## src/rtl/fetch_pc_unit.sv

```systemverilog
// Program counter and instruction-fetch sequencer for the vector front end.
// Next-PC sums come from the external pcadder via Add_A/Add_B -> Add_C.
module fetch_pc_unit #(
    parameter logic [15:0] RESET_PC  = 16'h0000,
    parameter logic [15:0] INSTR_INC = 16'd1
) (
    input  logic        CLK,
    input  logic        Reset,
    input  logic        Enable,
    output logic        Mem_Req,
    output logic [15:0] Mem_Addr,
    input  logic        Mem_Ack,
    input  logic [15:0] Mem_Data,
    output logic [15:0] Add_A,
    output logic [15:0] Add_B,
    input  logic [15:0] Add_C,
    input  logic        Br_Taken,
    input  logic [15:0] Br_Base,
    input  logic [15:0] Br_Offset,
    output logic [15:0] IR,
    output logic [15:0] IR_PC,
    output logic        IR_Valid,
    input  logic        IR_Ready,
    output logic [15:0] PC
);

    typedef enum logic [1:0] {
        HALT    = 2'd0,
        FETCH   = 2'd1,
        DELIVER = 2'd2
    } state_t;

    state_t      state, state_nx, resume;
    logic [15:0] pc, pc_nx;
    logic [15:0] ir, ir_nx;
    logic [15:0] ir_pc, ir_pc_nx;
    logic [15:0] pend_tgt, pend_tgt_nx;
    logic        pend, pend_nx;

    assign Add_A    = Br_Taken ? Br_Base   : pc;
    assign Add_B    = Br_Taken ? Br_Offset : INSTR_INC;
    assign Mem_Req  = (state == FETCH);
    assign Mem_Addr = pc;
    assign IR_Valid = (state == DELIVER);
    assign IR       = ir;
    assign IR_PC    = ir_pc;
    assign PC       = pc;

    always_ff @(posedge CLK or posedge Reset) begin
        if (Reset) begin
            state    <= HALT;
            pc       <= RESET_PC;
            ir       <= 16'h0000;
            ir_pc    <= 16'h0000;
            pend     <= 1'b0;
            pend_tgt <= 16'h0000;
        end else begin
            state    <= state_nx;
            pc       <= pc_nx;
            ir       <= ir_nx;
            ir_pc    <= ir_pc_nx;
            pend     <= pend_nx;
            pend_tgt <= pend_tgt_nx;
        end
    end

    // A redirect seen while a request is outstanding is parked in pend_tgt,
    // since the memory request cannot be withdrawn before its ack.
    always_comb begin
        state_nx    = state;
        pc_nx       = pc;
        ir_nx       = ir;
        ir_pc_nx    = ir_pc;
        pend_nx     = pend;
        pend_tgt_nx = pend_tgt;
        resume      = Enable ? FETCH : HALT;

        case (state)
            HALT: begin
                if (Br_Taken) pc_nx = Add_C;
                if (Enable) state_nx = FETCH;
            end
            FETCH: begin
                if (Mem_Ack) begin
                    pend_nx = 1'b0;
                    if (Br_Taken) begin
                        pc_nx    = Add_C;
                        state_nx = resume;
                    end else if (pend) begin
                        pc_nx    = pend_tgt;
                        state_nx = resume;
                    end else begin
                        ir_nx    = Mem_Data;
                        ir_pc_nx = pc;
                        pc_nx    = Add_C;
                        state_nx = DELIVER;
                    end
                end else if (Br_Taken) begin
                    pend_nx     = 1'b1;
                    pend_tgt_nx = Add_C;
                end
            end
            DELIVER: begin
                if (Br_Taken) begin
                    pc_nx    = Add_C;
                    state_nx = resume;
                end else if (IR_Ready) begin
                    state_nx = resume;
                end
            end
            default: state_nx = HALT;
        endcase
    end

endmodule

```

## config.mk

```make
export PLATFORM = asap7
export DESIGN_NAME = fetch_pc_unit
export DESIGN_NICKNAME = d
export VERILOG_FILES = /design/src/rtl/fetch_pc_unit.sv
export SDC_FILE = /design/constraint.sdc
export NUM_CORES = 1
export LEC_CHECK = 0
export BUFFER_PORTS_ARGS = -buffer_cell BUFx2_ASAP7_75t_R
export CORE_UTILIZATION = 45
export CORNER = TC
export CTS_CLUSTER_DIAMETER = 50
export DETAILED_ROUTE_END_ITERATION = 10
export HOLD_SLACK_MARGIN = 3.0
export PLACE_DENSITY = 0.74
export RECOVER_POWER = 25
export SETUP_SLACK_MARGIN = 5.0
export SLEW_MARGIN = 20
export SYNTH_ARGS = -nofsm -noshare
export SYNTH_HDL_FRONTEND = slang
export SYNTH_SLANG_ARGS = --single-unit
```

## constraint.sdc

```tcl
# times in ps, capacitances in fF
create_clock -name CLK -period 440 [get_ports CLK]
set_clock_uncertainty 10 [all_clocks]
set_input_delay 44 -clock CLK [delete_from_list [all_inputs] [get_ports CLK]]
set_output_delay 44 -clock CLK [all_outputs]
set_load 0.5 [all_outputs]
```

==> results_dict.tcl, run 1 <==
set metrics [dict create \
    startpoint_type "flip-flop" \
    fin_crit_sh_pct 72.7 \
    pwr-share-comb_pct 46.6 \
    cts_buffers 9 \
    initial_utilization_pct 46.4 \
    cts_tree "done" \
    hold_viol_final 0 \
    diodes 0 \
    ys_types 21 \
    netlist_top_cells_count "DFFASRHQNx1, INVx1, NAND2x1" \
    synth.top_cell.area_share_pct 48.4 \
    clk_pin_slew_ps 24 \
    fmax_mhz 3130 \
    hold_class "in2reg" \
    p_per_area_nw_per_um2 13300 \
    worstPathRequired_ps 474 \
    ys_async_sr_fraction_pct 100 \
    outcome "complete, but fails checks" \
    final_cell_area_um2 70.9 \
    power_uw 945 \
    place_area_um2 66.6 \
    tightest_slew_ps 403 \
    finalCriticalPeriod_ps 320 \
    synth_area_leader_cell "DFFASRHQNx1" \
    routabilityCongestion 0.541 \
    cp_slowest_cell "DFFASRHQNx1" \
    clockBufferDepth 2 \
    portBuffers 167 \
    cts.htree.levels 3 \
    pwr-share-seq_pct 40.0 \
    crit_buf_inv 2 \
    die_area_um2 164 \
    first_pass_iters 3 \
    setup_violations 0 \
    ys.flop_type "DFFASRHQNx1" \
    arrival_ps 354 \
    drv_slew 49 \
    die_w_um 12.8 \
    core_um2 113 \
    via_per_inst 6.09 \
    drtAntennaViolNets 0 \
    max_stage_delay_ps 115 \
    cp_top_family "flip-flops" \
    drv_cap 0 \
    grt_use_total_pct 9.24 \
    syn2layout_area_growth_pct 35.0 \
    failed_checks "max-slew violations" \
    grt.overflow.total 0 \
    rows 39 \
    setup_tns_ps 0 \
    syn_area_per_cell_um2 0.135 \
    post-route-drc-count 0 \
    synth_area_leaders "DFFASRHQNx1, OA21x2, NAND2x1, INVx1, AND2x2" \
    p_int_uw 622 \
    die_height_um 12.8 \
    clock_sinks 67 \
    ys_seq_elements 67 \
    synthCells 390 \
    drt-initial-drc-count 78 \
    dp_hpwl_um 933 \
    postLayoutCoreUtil_pct 62.6 \
    power_switching_uw 323 \
    syn-cell-area_um2 52.5 \
    yosysSeqAreaShare_pct 48.4 \
    clkLatencyLatePin_ps 63 \
    slew_headroom_pct -26.0 \
    totalWireLength_um 1240 \
    clockRootBuffer "BUFx4" \
    end_kind "flip-flop" \
    route.detailed.wl_per_inst_um 1.73 \
    finalNetCount 703 \
    crit_chain "INVx2, OR5x1, BUFx3, NAND2x1, OA21x2" \
    ioPinCount 168 \
    post_cts_resize_count 0 \
    grt_pass1_wl_um 1970 \
    switching_share_pct 34.2 \
    p_clk_share_pct 13.4 \
    ir_drop_mv 4.75 \
    yosys_warnings 1 \
    cts_setup_buffers 0 \
    p_leak_nw 48.9 \
    vias 4358 \
    path_max_fanout 34 \
    grt_max_degree 49 \
    rsz0062_at_grt "no" \
    crit_type "reg2reg" \
    grt_pass1_vias 4170 \
    drive_above_1_share_pct 51.7 \
]
## layer usage
layer  wire length, um  up-vias  part of all wire [%]  global-route usage [%]
M7                   0        -                     0                       0
M3                 572      347                    46                    17.5
M4                 142      133                    11                    3.11
M2                 409     2222                    33                    20.0
M1                   -     1656                     -                       -
M5                 112        0                   9.0                    5.12
M6                   0        0                     0                       0
## logic make-up after synthesis
logic type | after synthesis | synth area share (%)
other cells | 1 | 0.0833
buf+inv | 113 | 13.2
flops | 67 | 48.4
compound gates | 101 | 19.3
simple gates | 108 | 19.1
## cell type report
type	instances	area, um2
tap	78	2.27
clock buffer	11	1.27
multi-input combinational	209	20.1
timing repair buffer	209	15.3
inverter	70	3.11
sequential	67	25.4
fill	609	42.3
tie	67	2.93
clock inverter	5	0.437
## worst register-to-register path, stage by stage (launching register included)
cell and delay, ps:
DFFASRHQNx1 115, INVx2 22, OR5x1 46, BUFx3 52, NAND2x1 33, OA21x2 25
## layout by cell type (no fill, tap or decap), types with 9 or more instances in the layout
cell type | Yosys | routed
BUFx2 | 28 | 204
DFFASRHQNx1 | 67 | 67
TIEHIx1 | 1 | 67
INVx1 | 67 | 67
NAND2x1 | 51 | 51
OA21x2 | 50 | 50
AND2x2 | 33 | 33
AO21x1 | 33 | 33
OR5x1 | 17 | 17
OA211x2 | 16 | 16
BUFx4 | 0 | 9
## final timing paths
path | startpoint | slack, ps | cells past startpoint | to
max | pend$_DFFE_PP0P_ | 120 | 5 | IR_PC[8]$_DFFE_PP0P_
max reg2reg | pend$_DFFE_PP0P_ | 120 | 5 | IR_PC[8]$_DFFE_PP0P_
min reg2reg | pend_tgt[6]$_DFFE_PP0P_ | 60 | 2 | pend_tgt[6]$_DFFE_PP0P_
min | Mem_Data[13] | 7 | 3 | IR[13]$_DFFE_PP0P_
max in group asynchronous | Reset | 173 | 3 | Mem_Addr[6]$_DFFE_PP0P_
min in group asynchronous | Reset | 75 | 2 | IR[10]$_DFFE_PP0P_
## through the flow
| stage | hold WS (ps) | std cells | worst slack (ps) |
|---|---|---|---|
| floorplan | 30.6 | 456 | 193 |
| global placement | 54.2 | 664 | 133 |
| detailed placement | 54.2 | 664 | 125 |
| CTS | 4.05 | 715 | 123 |
| global route | 4.21 | 716 | 110 |
| finish | 7.38 | 716 | 120 |
## sequential cells by signal, indices dropped and copies added, names as in the netlist
name	cells
IR	16
IR_PC	16
Mem_Addr	16
pend	1
pend_tgt	16
state	2
## repair_timing
action | CTS | global route
hold endpoints to repair | 34 | 1
endpoints found under the setup margin | 0 | 0
hold buffers | 35 | 1
## power groups by stage
| stage | clock network (mW) | registers (mW) | logic (mW) |
|---|---|---|---|
| after floorplan | 0 | 0.368 | 0.335 |
| after global placement | 0 | 0.382 | 0.431 |
| after detailed placement | 0 | 0.384 | 0.438 |
| after CTS | 0.128 | 0.378 | 0.444 |
| after global routing | 0.133 | 0.384 | 0.467 |
| final | 0.126 | 0.378 | 0.441 |
Power figures use the tool's default switching activity.
==> inputs of run 2 (changes only) <==
--- a/config.mk
+++ b/config.mk
@@ -11,7 +11,7 @@
 export CTS_CLUSTER_DIAMETER = 50
 export DETAILED_ROUTE_END_ITERATION = 10
 export HOLD_SLACK_MARGIN = 3.0
-export PLACE_DENSITY = 0.74
+export PLACE_DENSITY = 0.77
 export RECOVER_POWER = 25
 export SETUP_SLACK_MARGIN = 5.0
 export SLEW_MARGIN = 20
==> constraint.sdc (replaced) <==
# times in ps, capacitances in fF
create_clock -name CLK -period 293 [get_ports CLK]
set_clock_uncertainty 10 [all_clocks]
set_input_delay 29.3 -clock CLK [delete_from_list [all_inputs] [get_ports CLK]]
set_output_delay 29.3 -clock CLK [all_outputs]
set_load 0.5 [all_outputs]
==> run 2 against run 1 <==
  * The run now ends clean
  * Via count is 3.7% higher
  * Core utilization is 3.0 points higher
  * Wire length is 2.3% higher
  * Sequential power is 47% higher
  * Sequential share of layout area is 1.6 points lower
  * Clock power is 52% higher
  * Power is 53% higher
  * First-iteration DRC count is 26% lower
  * Cell count is 5.9% higher
  * Worst setup slack worse by 110 ps
  * Critical path depth is 1 lower
  * Largest power group unchanged
  * Highest routed layer unchanged
==> results_dict.tcl, run 2 (synthesized netlist as in run 1, its figures left out) <==
set metrics [dict create \
    cts_buffers 9 \
    clockRootBuffer "BUFx4" \
    crit_chain "INVx2, BUFx3, AND2x2, BUFx2" \
    grt_max_degree 50 \
    hold_class "in2reg" \
    max_stage_delay_ps 80 \
    p_per_area_nw_per_um2 19500 \
    ioPinCount 168 \
    end_kind "primary output" \
    initial_utilization_pct 46.4 \
    die_w_um 12.8 \
    ir_drop_mv 8.79 \
    vias 4520 \
    power_mw 1.44 \
    cp_slowest_cell "DFFASRHQNx1" \
    grt_pass1_vias 4257 \
    rows 39 \
    core_um2 113 \
    multi_input_area_um2 20.1 \
    slew_headroom_pct 34.2 \
    hold_viol_final 0 \
    routedLengthm2_um 429 \
    clockBufferDepth 2 \
    r2r_end "IR[0]$_DFFE_PP0P_" \
    finalNetCount 745 \
    dp_hpwl_um 953 \
    drtAntennaViolNets 0 \
    via_per_inst 5.96 \
    fmax_mhz 3550 \
    m3_length_um 590 \
    fillCellCount 602 \
    drv_slew 0 \
    arrival_ps 242 \
    die_area_um2 164 \
    drt-initial-drc-count 58 \
    dr_wl_m4_um 161 \
    rr_worst_depth 5 \
    clkLatencyLatePin_ps 62 \
    final_cell_mix "BUFx2, DFFASRHQNx1, TIEHIx1, INVx1, NAND2x1" \
    portBuffers 167 \
    crit_type "reg2out" \
    routabilityCongestion 0.530 \
    regArea_um2 25.4 \
    diodes 0 \
    clk_pin_slew_ps 25 \
    hp-start "Mem_Data[8]" \
    grt_use_total_pct 9.31 \
    post_cts_resize_count 0 \
    startpoint_type "flip-flop" \
    grt_pass1_wl_um 2010 \
    first_pass_iters 3 \
    p_leak_nw 52.8 \
    cts_tree "done" \
    whs_path_depth 4 \
    reg2reg_slack_ps 26 \
    outcome "finished clean" \
    worstPathRequired_ps 254 \
    rr_startpoint "state[1]$_DFFE_PP0P_" \
    post-route-drc-count 0 \
    setup_violations 0 \
    die_height_um 12.8 \
    totalWireLength_um 1270 \
    finalCriticalPeriod_ps 282 \
    drive_above_1_share_pct 54.7 \
    fin_crit_sh_pct 96.1 \
    cts.htree.levels 3 \
    rsz0062_at_grt "no" \
    clock_sinks 67 \
    setup_tns_ps 0 \
    grt.overflow.total 0 \
    drv_cap 0 \
    min_to "IR[8]$_DFFE_PP0P_" \
    tightest_slew_ps 211 \
    final_common_cell "BUFx2" \
    path_max_fanout 17 \
    route.detailed.wl_per_inst_um 1.67 \
    syn2layout_area_growth_pct 41.4 \
]
run 2: power breakdown:
part           leakage, nW  internal, mW  switching, mW  total (mW)
combinational         38.3         0.395          0.303       0.698
sequential            12.4         0.472         0.0828       0.555
clock                 2.11        0.0888          0.103       0.191
total                 52.8         0.956          0.489        1.44
run 2: cell type report:
class / instances / area share, %
Clock inverter: 5 / 0.569
Tie cell: 67 / 3.95
Sequential cell: 67 / 34.2
Tap cell: 78 / 3.06
Inverter: 70 / 4.18
Timing Repair Buffer: 251 / 25.2
Multi-Input combinational cell: 209 / 27.1
Clock buffer: 11 / 1.75
run 2: timing repair:
item	CTS	global route
setup buffers	0	1
hold buffers	71	1
endpoints found under the hold margin	53	1
setup endpoints to repair	0	1
run 2: worst max-delay path: cells and delay by family, from the launching register on:
kind	cells	cell delay, ps
DFF	1	80
and+or+nand+nor	1	25
buffers and inverters	3	74
run 2: how the worst max path moves through the flow:
| stage | start | end | slack [ps] | depth (start not counted) |
|---|---|---|---|---|
| detailed placement | state[0]$_DFFE_PP0P_ | Mem_Addr[13]$_DFFE_PP0P_ | 25 | 5 |
| global route | state[1]$_DFFE_PP0P_ | IR_Valid | 5 | 4 |
| finish | state[1]$_DFFE_PP0P_ | IR_Valid | 11 | 4 |
| CTS | state[0]$_DFFE_PP0P_ | Mem_Req | 9 | 4 |
| floorplan | state[1]$_DFFE_PP0P_ | pend_tgt[10]$_DFFE_PP0P_ | 46 | 6 |
| global placement | state[0]$_DFFE_PP0P_ | Mem_Addr[11]$_DFFE_PP0P_ | 31 | 5 |
run 2: per-stage QoR:
stage / setup slack, ps / instances / area (um2) / util, % / hold WS [ps]
floorplan: 45.5 / 456 / 55.4 / - / 15.9
CTS: 9.16 / 756 / 74.2 / 65.6 / 3.29
global route: 5.03 / 758 / 74.3 / 65.6 / 6.64
detailed placement: 24.7 / 669 / 67.3 / 59.5 / 39.9
finish: 11.4 / 758 / 74.3 / 65.6 / 9.40
global placement: 30.6 / 669 / 67.3 / 59.5 / 38.7
run 2: routing by layer:
metal / part of all wire [%] / track usage [%] / vias to the layer above
M7: 0 / 0 / -
M1: - / - / 1740
M4: 13 / 3.47 / 108
M5: 6.6 / 4.34 / 0
M3: 47 / 17.8 / 354
M6: 0 / 0 / 0
M2: 34 / 20.4 / 2318
==> inputs of run 3 (changes only) <==
--- a/config.mk
+++ b/config.mk
@@ -5,13 +5,14 @@
 export SDC_FILE = /design/constraint.sdc
 export NUM_CORES = 1
 export LEC_CHECK = 0
+export ABC_AREA = 1
 export BUFFER_PORTS_ARGS = -buffer_cell BUFx2_ASAP7_75t_R
 export CORE_UTILIZATION = 45
 export CORNER = TC
 export CTS_CLUSTER_DIAMETER = 50
 export DETAILED_ROUTE_END_ITERATION = 10
 export HOLD_SLACK_MARGIN = 3.0
-export PLACE_DENSITY = 0.77
+export PLACE_DENSITY = 0.75
 export RECOVER_POWER = 25
 export SETUP_SLACK_MARGIN = 5.0
 export SLEW_MARGIN = 20
==> run 3 against run 2 <==
  * Cell count rose by 10%
  * Largest power group unchanged
  * Power is 10% higher
  * Die area rose by 14%
  * Via count increased by 11%
  * Non-clock buffer count stayed put
  * Sequential power decreased by 4.5%
  * Highest routed layer unchanged
  * Sequential cell count unchanged
  * Area after synthesis up 17%
  * Register-to-register slack is essentially flat
==> results_dict.tcl, run 3 <==
set metrics [dict create \
    outcome "finished clean" \
    hold_viol_final 0 \
    startpoint_type "flip-flop" \
    p_clk_share_pct 13.0 \
    regArea_um2 25.4 \
    hold_class "in2reg" \
    yosysMostFrequentCell "INVx1" \
    totalWireLength_um 1420 \
    place_area_um2 76.9 \
    pwr-share-seq_pct 33.3 \
    ir_drop_mv 5.12 \
    ys_types 22 \
    finalCriticalPeriod_ps 275 \
    ys_seq_elements 67 \
    drive_above_1_share_pct 39.0 \
    pre_cts_slack_ps 28.4 \
    p_leak_nw 55.2 \
    diodes 0 \
    slew_headroom_pct 3.70 \
    multi_input_area_um2 27.6 \
    final_cell_mix "BUFx2, INVx1, OAI21x1" \
    ys_async_sr_fraction_pct 100 \
    dp_hpwl_um 1070 \
    ys.flop_type "DFFASRHQNx1" \
    drv_slew 0 \
    fillCellCount 720 \
    cts_tree "done" \
    yosysSeqAreaShare_pct 41.3 \
    whs_path_depth 5 \
    first_pass_iters 2 \
    fin_crit_sh_pct 93.7 \
    via_per_inst 6.02 \
    initial_utilization_pct 46.7 \
    fmax_mhz 3640 \
    yosys_warnings 1 \
    rr_startpoint "pend$_DFFE_PP0P_" \
    crit_type "reg2out" \
    postLayoutCoreUtil_pct 63.8 \
    p_int_uw 921 \
    die_height_um 13.7 \
    cts.htree.levels 3 \
    synth_area_leader_cell "DFFASRHQNx1" \
    final_cells 836 \
    rows 42 \
    syn_area_per_cell_um2 0.132 \
    end_kind "primary output" \
    grt_use_total_pct 9.41 \
    setup_violations 0 \
    reg2reg_slack_ps 25 \
    worstPathRequired_ps 254 \
    ioPinCount 168 \
    synth_area_leaders "DFFASRHQNx1, OAI21x1, AOI21x1, INVx1, NOR2x1" \
    synth.top_cell.area_share_pct 41.3 \
    final_common_cell "BUFx2" \
    route.detailed.wl_per_inst_um 1.70 \
    die_area_um2 187 \
    grt_pass1_vias 4868 \
    grt_pass1_wl_um 2330 \
    min_to "state[1]$_DFFE_PP0P_" \
    post-route-worst-setup-slack_ps 18.3 \
    tightest_slew_ps 308 \
    place_inst 752 \
    core_um2 132 \
    rr_worst_depth 6 \
    drt-initial-drc-count 73 \
    clockBufferDepth 2 \
    drv_cap 0 \
    clock_sinks 67 \
    netlist_top_cells_count "INVx1, OAI21x1, DFFASRHQNx1" \
    path_max_fanout 17 \
    syn2layout_area_growth_pct 36.6 \
    pwr-share-comb_pct 53.7 \
    synthCells 467 \
    grt_max_degree 68 \
    power_switching_uw 672 \
    arrival_ps 235 \
    routabilityCongestion 0.557 \
    finalNetCount 818 \
    setup_tns_ps 0 \
    p_per_area_nw_per_um2 19000 \
    post-route-drc-count 0 \
    cts_buffers 9 \
    syn-cell-area_um2 61.5 \
    vias 5029 \
    final_cell_area_um2 84.0 \
    switching_share_pct 42.2 \
    grt.overflow.total 0 \
    portBuffers 167 \
    rsz0062_at_grt "no" \
    clk_pin_slew_ps 21 \
    die_w_um 13.7 \
    clkLatencyLatePin_ps 62 \
    drtAntennaViolNets 0 \
    r2r_end "IR[9]$_DFFE_PP0P_" \
    clockRootBuffer "BUFx4" \
    hp-start "IR_Ready" \
]
## run 3: cell types whose count changed after synthesis, moves of 5 or more
cell / previous run / this run
OAI21x1: 1 / 98
AOI21x1: 0 / 49
OA21x2: 50 / 2
NAND2x1: 51 / 6
NOR2x1: 0 / 37
INVx1: 67 / 102
AND2x2: 33 / 15
NAND3x1: 0 / 18
AO21x1: 33 / 16
OR5x1: 17 / 0
OA211x2: 16 / 0
BUFx2: 28 / 39
BUFx3: 7 / 2
BUFx6f: 8 / 3
## run 3: cells by family after synthesis
family | Yosys count | synth area share [%]
other cells | 1 | 0.0712
buf+inv | 152 | 13.8
flops | 67 | 41.3
compound gates | 165 | 30.5
simple gates | 82 | 14.3
## run 3: worst max-delay path by stage
stage	from	endpoint	slack (ps)
2_1_floorplan	state[0]$_DFFE_PP0P_	Mem_Addr[0]$_DFFE_PP0P_	16
3_3_place_gp	pend$_DFFE_PP0P_	IR_PC[2]$_DFFE_PP0P_	31
3_5_place_dp	state[0]$_DFFE_PP0P_	IR_PC[8]$_DFFE_PP0P_	28
4_1_cts	state[1]$_DFFE_PP0P_	Mem_Req	5
5_1_grt	state[1]$_DFFE_PP0P_	Mem_Req	7
6_report	state[1]$_DFFE_PP0P_	Mem_Req	18
## run 3: timing repair
item | CTS | global route
hold buffers | 66 | 1
cloned | 0 | 1
hold endpoints to repair | 117 | 2
setup buffers | 1 | 0
gates resized for setup | 2 | 2
setup endpoints to repair | 1 | 1
## run 3: stage by stage
stage | hold WS, ps | total power [mW]
6_report | 6.11 | 1.59
5_1_grt | 4.47 | 1.66
4_1_cts | 4.31 | 1.59
3_5_place_dp | 41.5 | 1.36
3_3_place_gp | 41.4 | 1.35
2_1_floorplan | 23.4 | 1.15
## run 3: layout make-up
cell class,instances,area share [%]
repair buffers,251,22.7
multi-input cells,247,32.8
flip-flops and latches,67,30.2
well taps,84,2.92
clock buffers,15,2.21
tie cells,67,3.49
inverters,105,5.59
## run 3: power by group through the flow
| stage | Combinational, mW | Sequential (mW) | Clock [mW] |
|---|---|---|---|
| 2_1_floorplan | 0.618 | 0.530 | 0 |
| 3_3_place_gp | 0.812 | 0.539 | 0 |
| 3_5_place_dp | 0.823 | 0.541 | 0 |
| 4_1_cts | 0.847 | 0.530 | 0.209 |
| 5_1_grt | 0.906 | 0.538 | 0.219 |
| 6_report | 0.855 | 0.530 | 0.208 |
## run 3: per-layer routing
metal,up-vias,wire [um],share of wire (%),global-route usage [%]
M1,1929,-,-,-
M2,2652,503,35,20.6
M3,326,705,50,18.7
M4,122,114,8.0,2.41
M5,0,98,6.9,4.47
M6,0,0,0,0
M7,-,0,0,0
## run 3: worst max-delay path, cell delays in order, from the launching register on
cell         delay (ps)
DFFASRHQNx1          74
INVx4                18
NOR2x2               22
BUFx16f              32
BUFx2                23
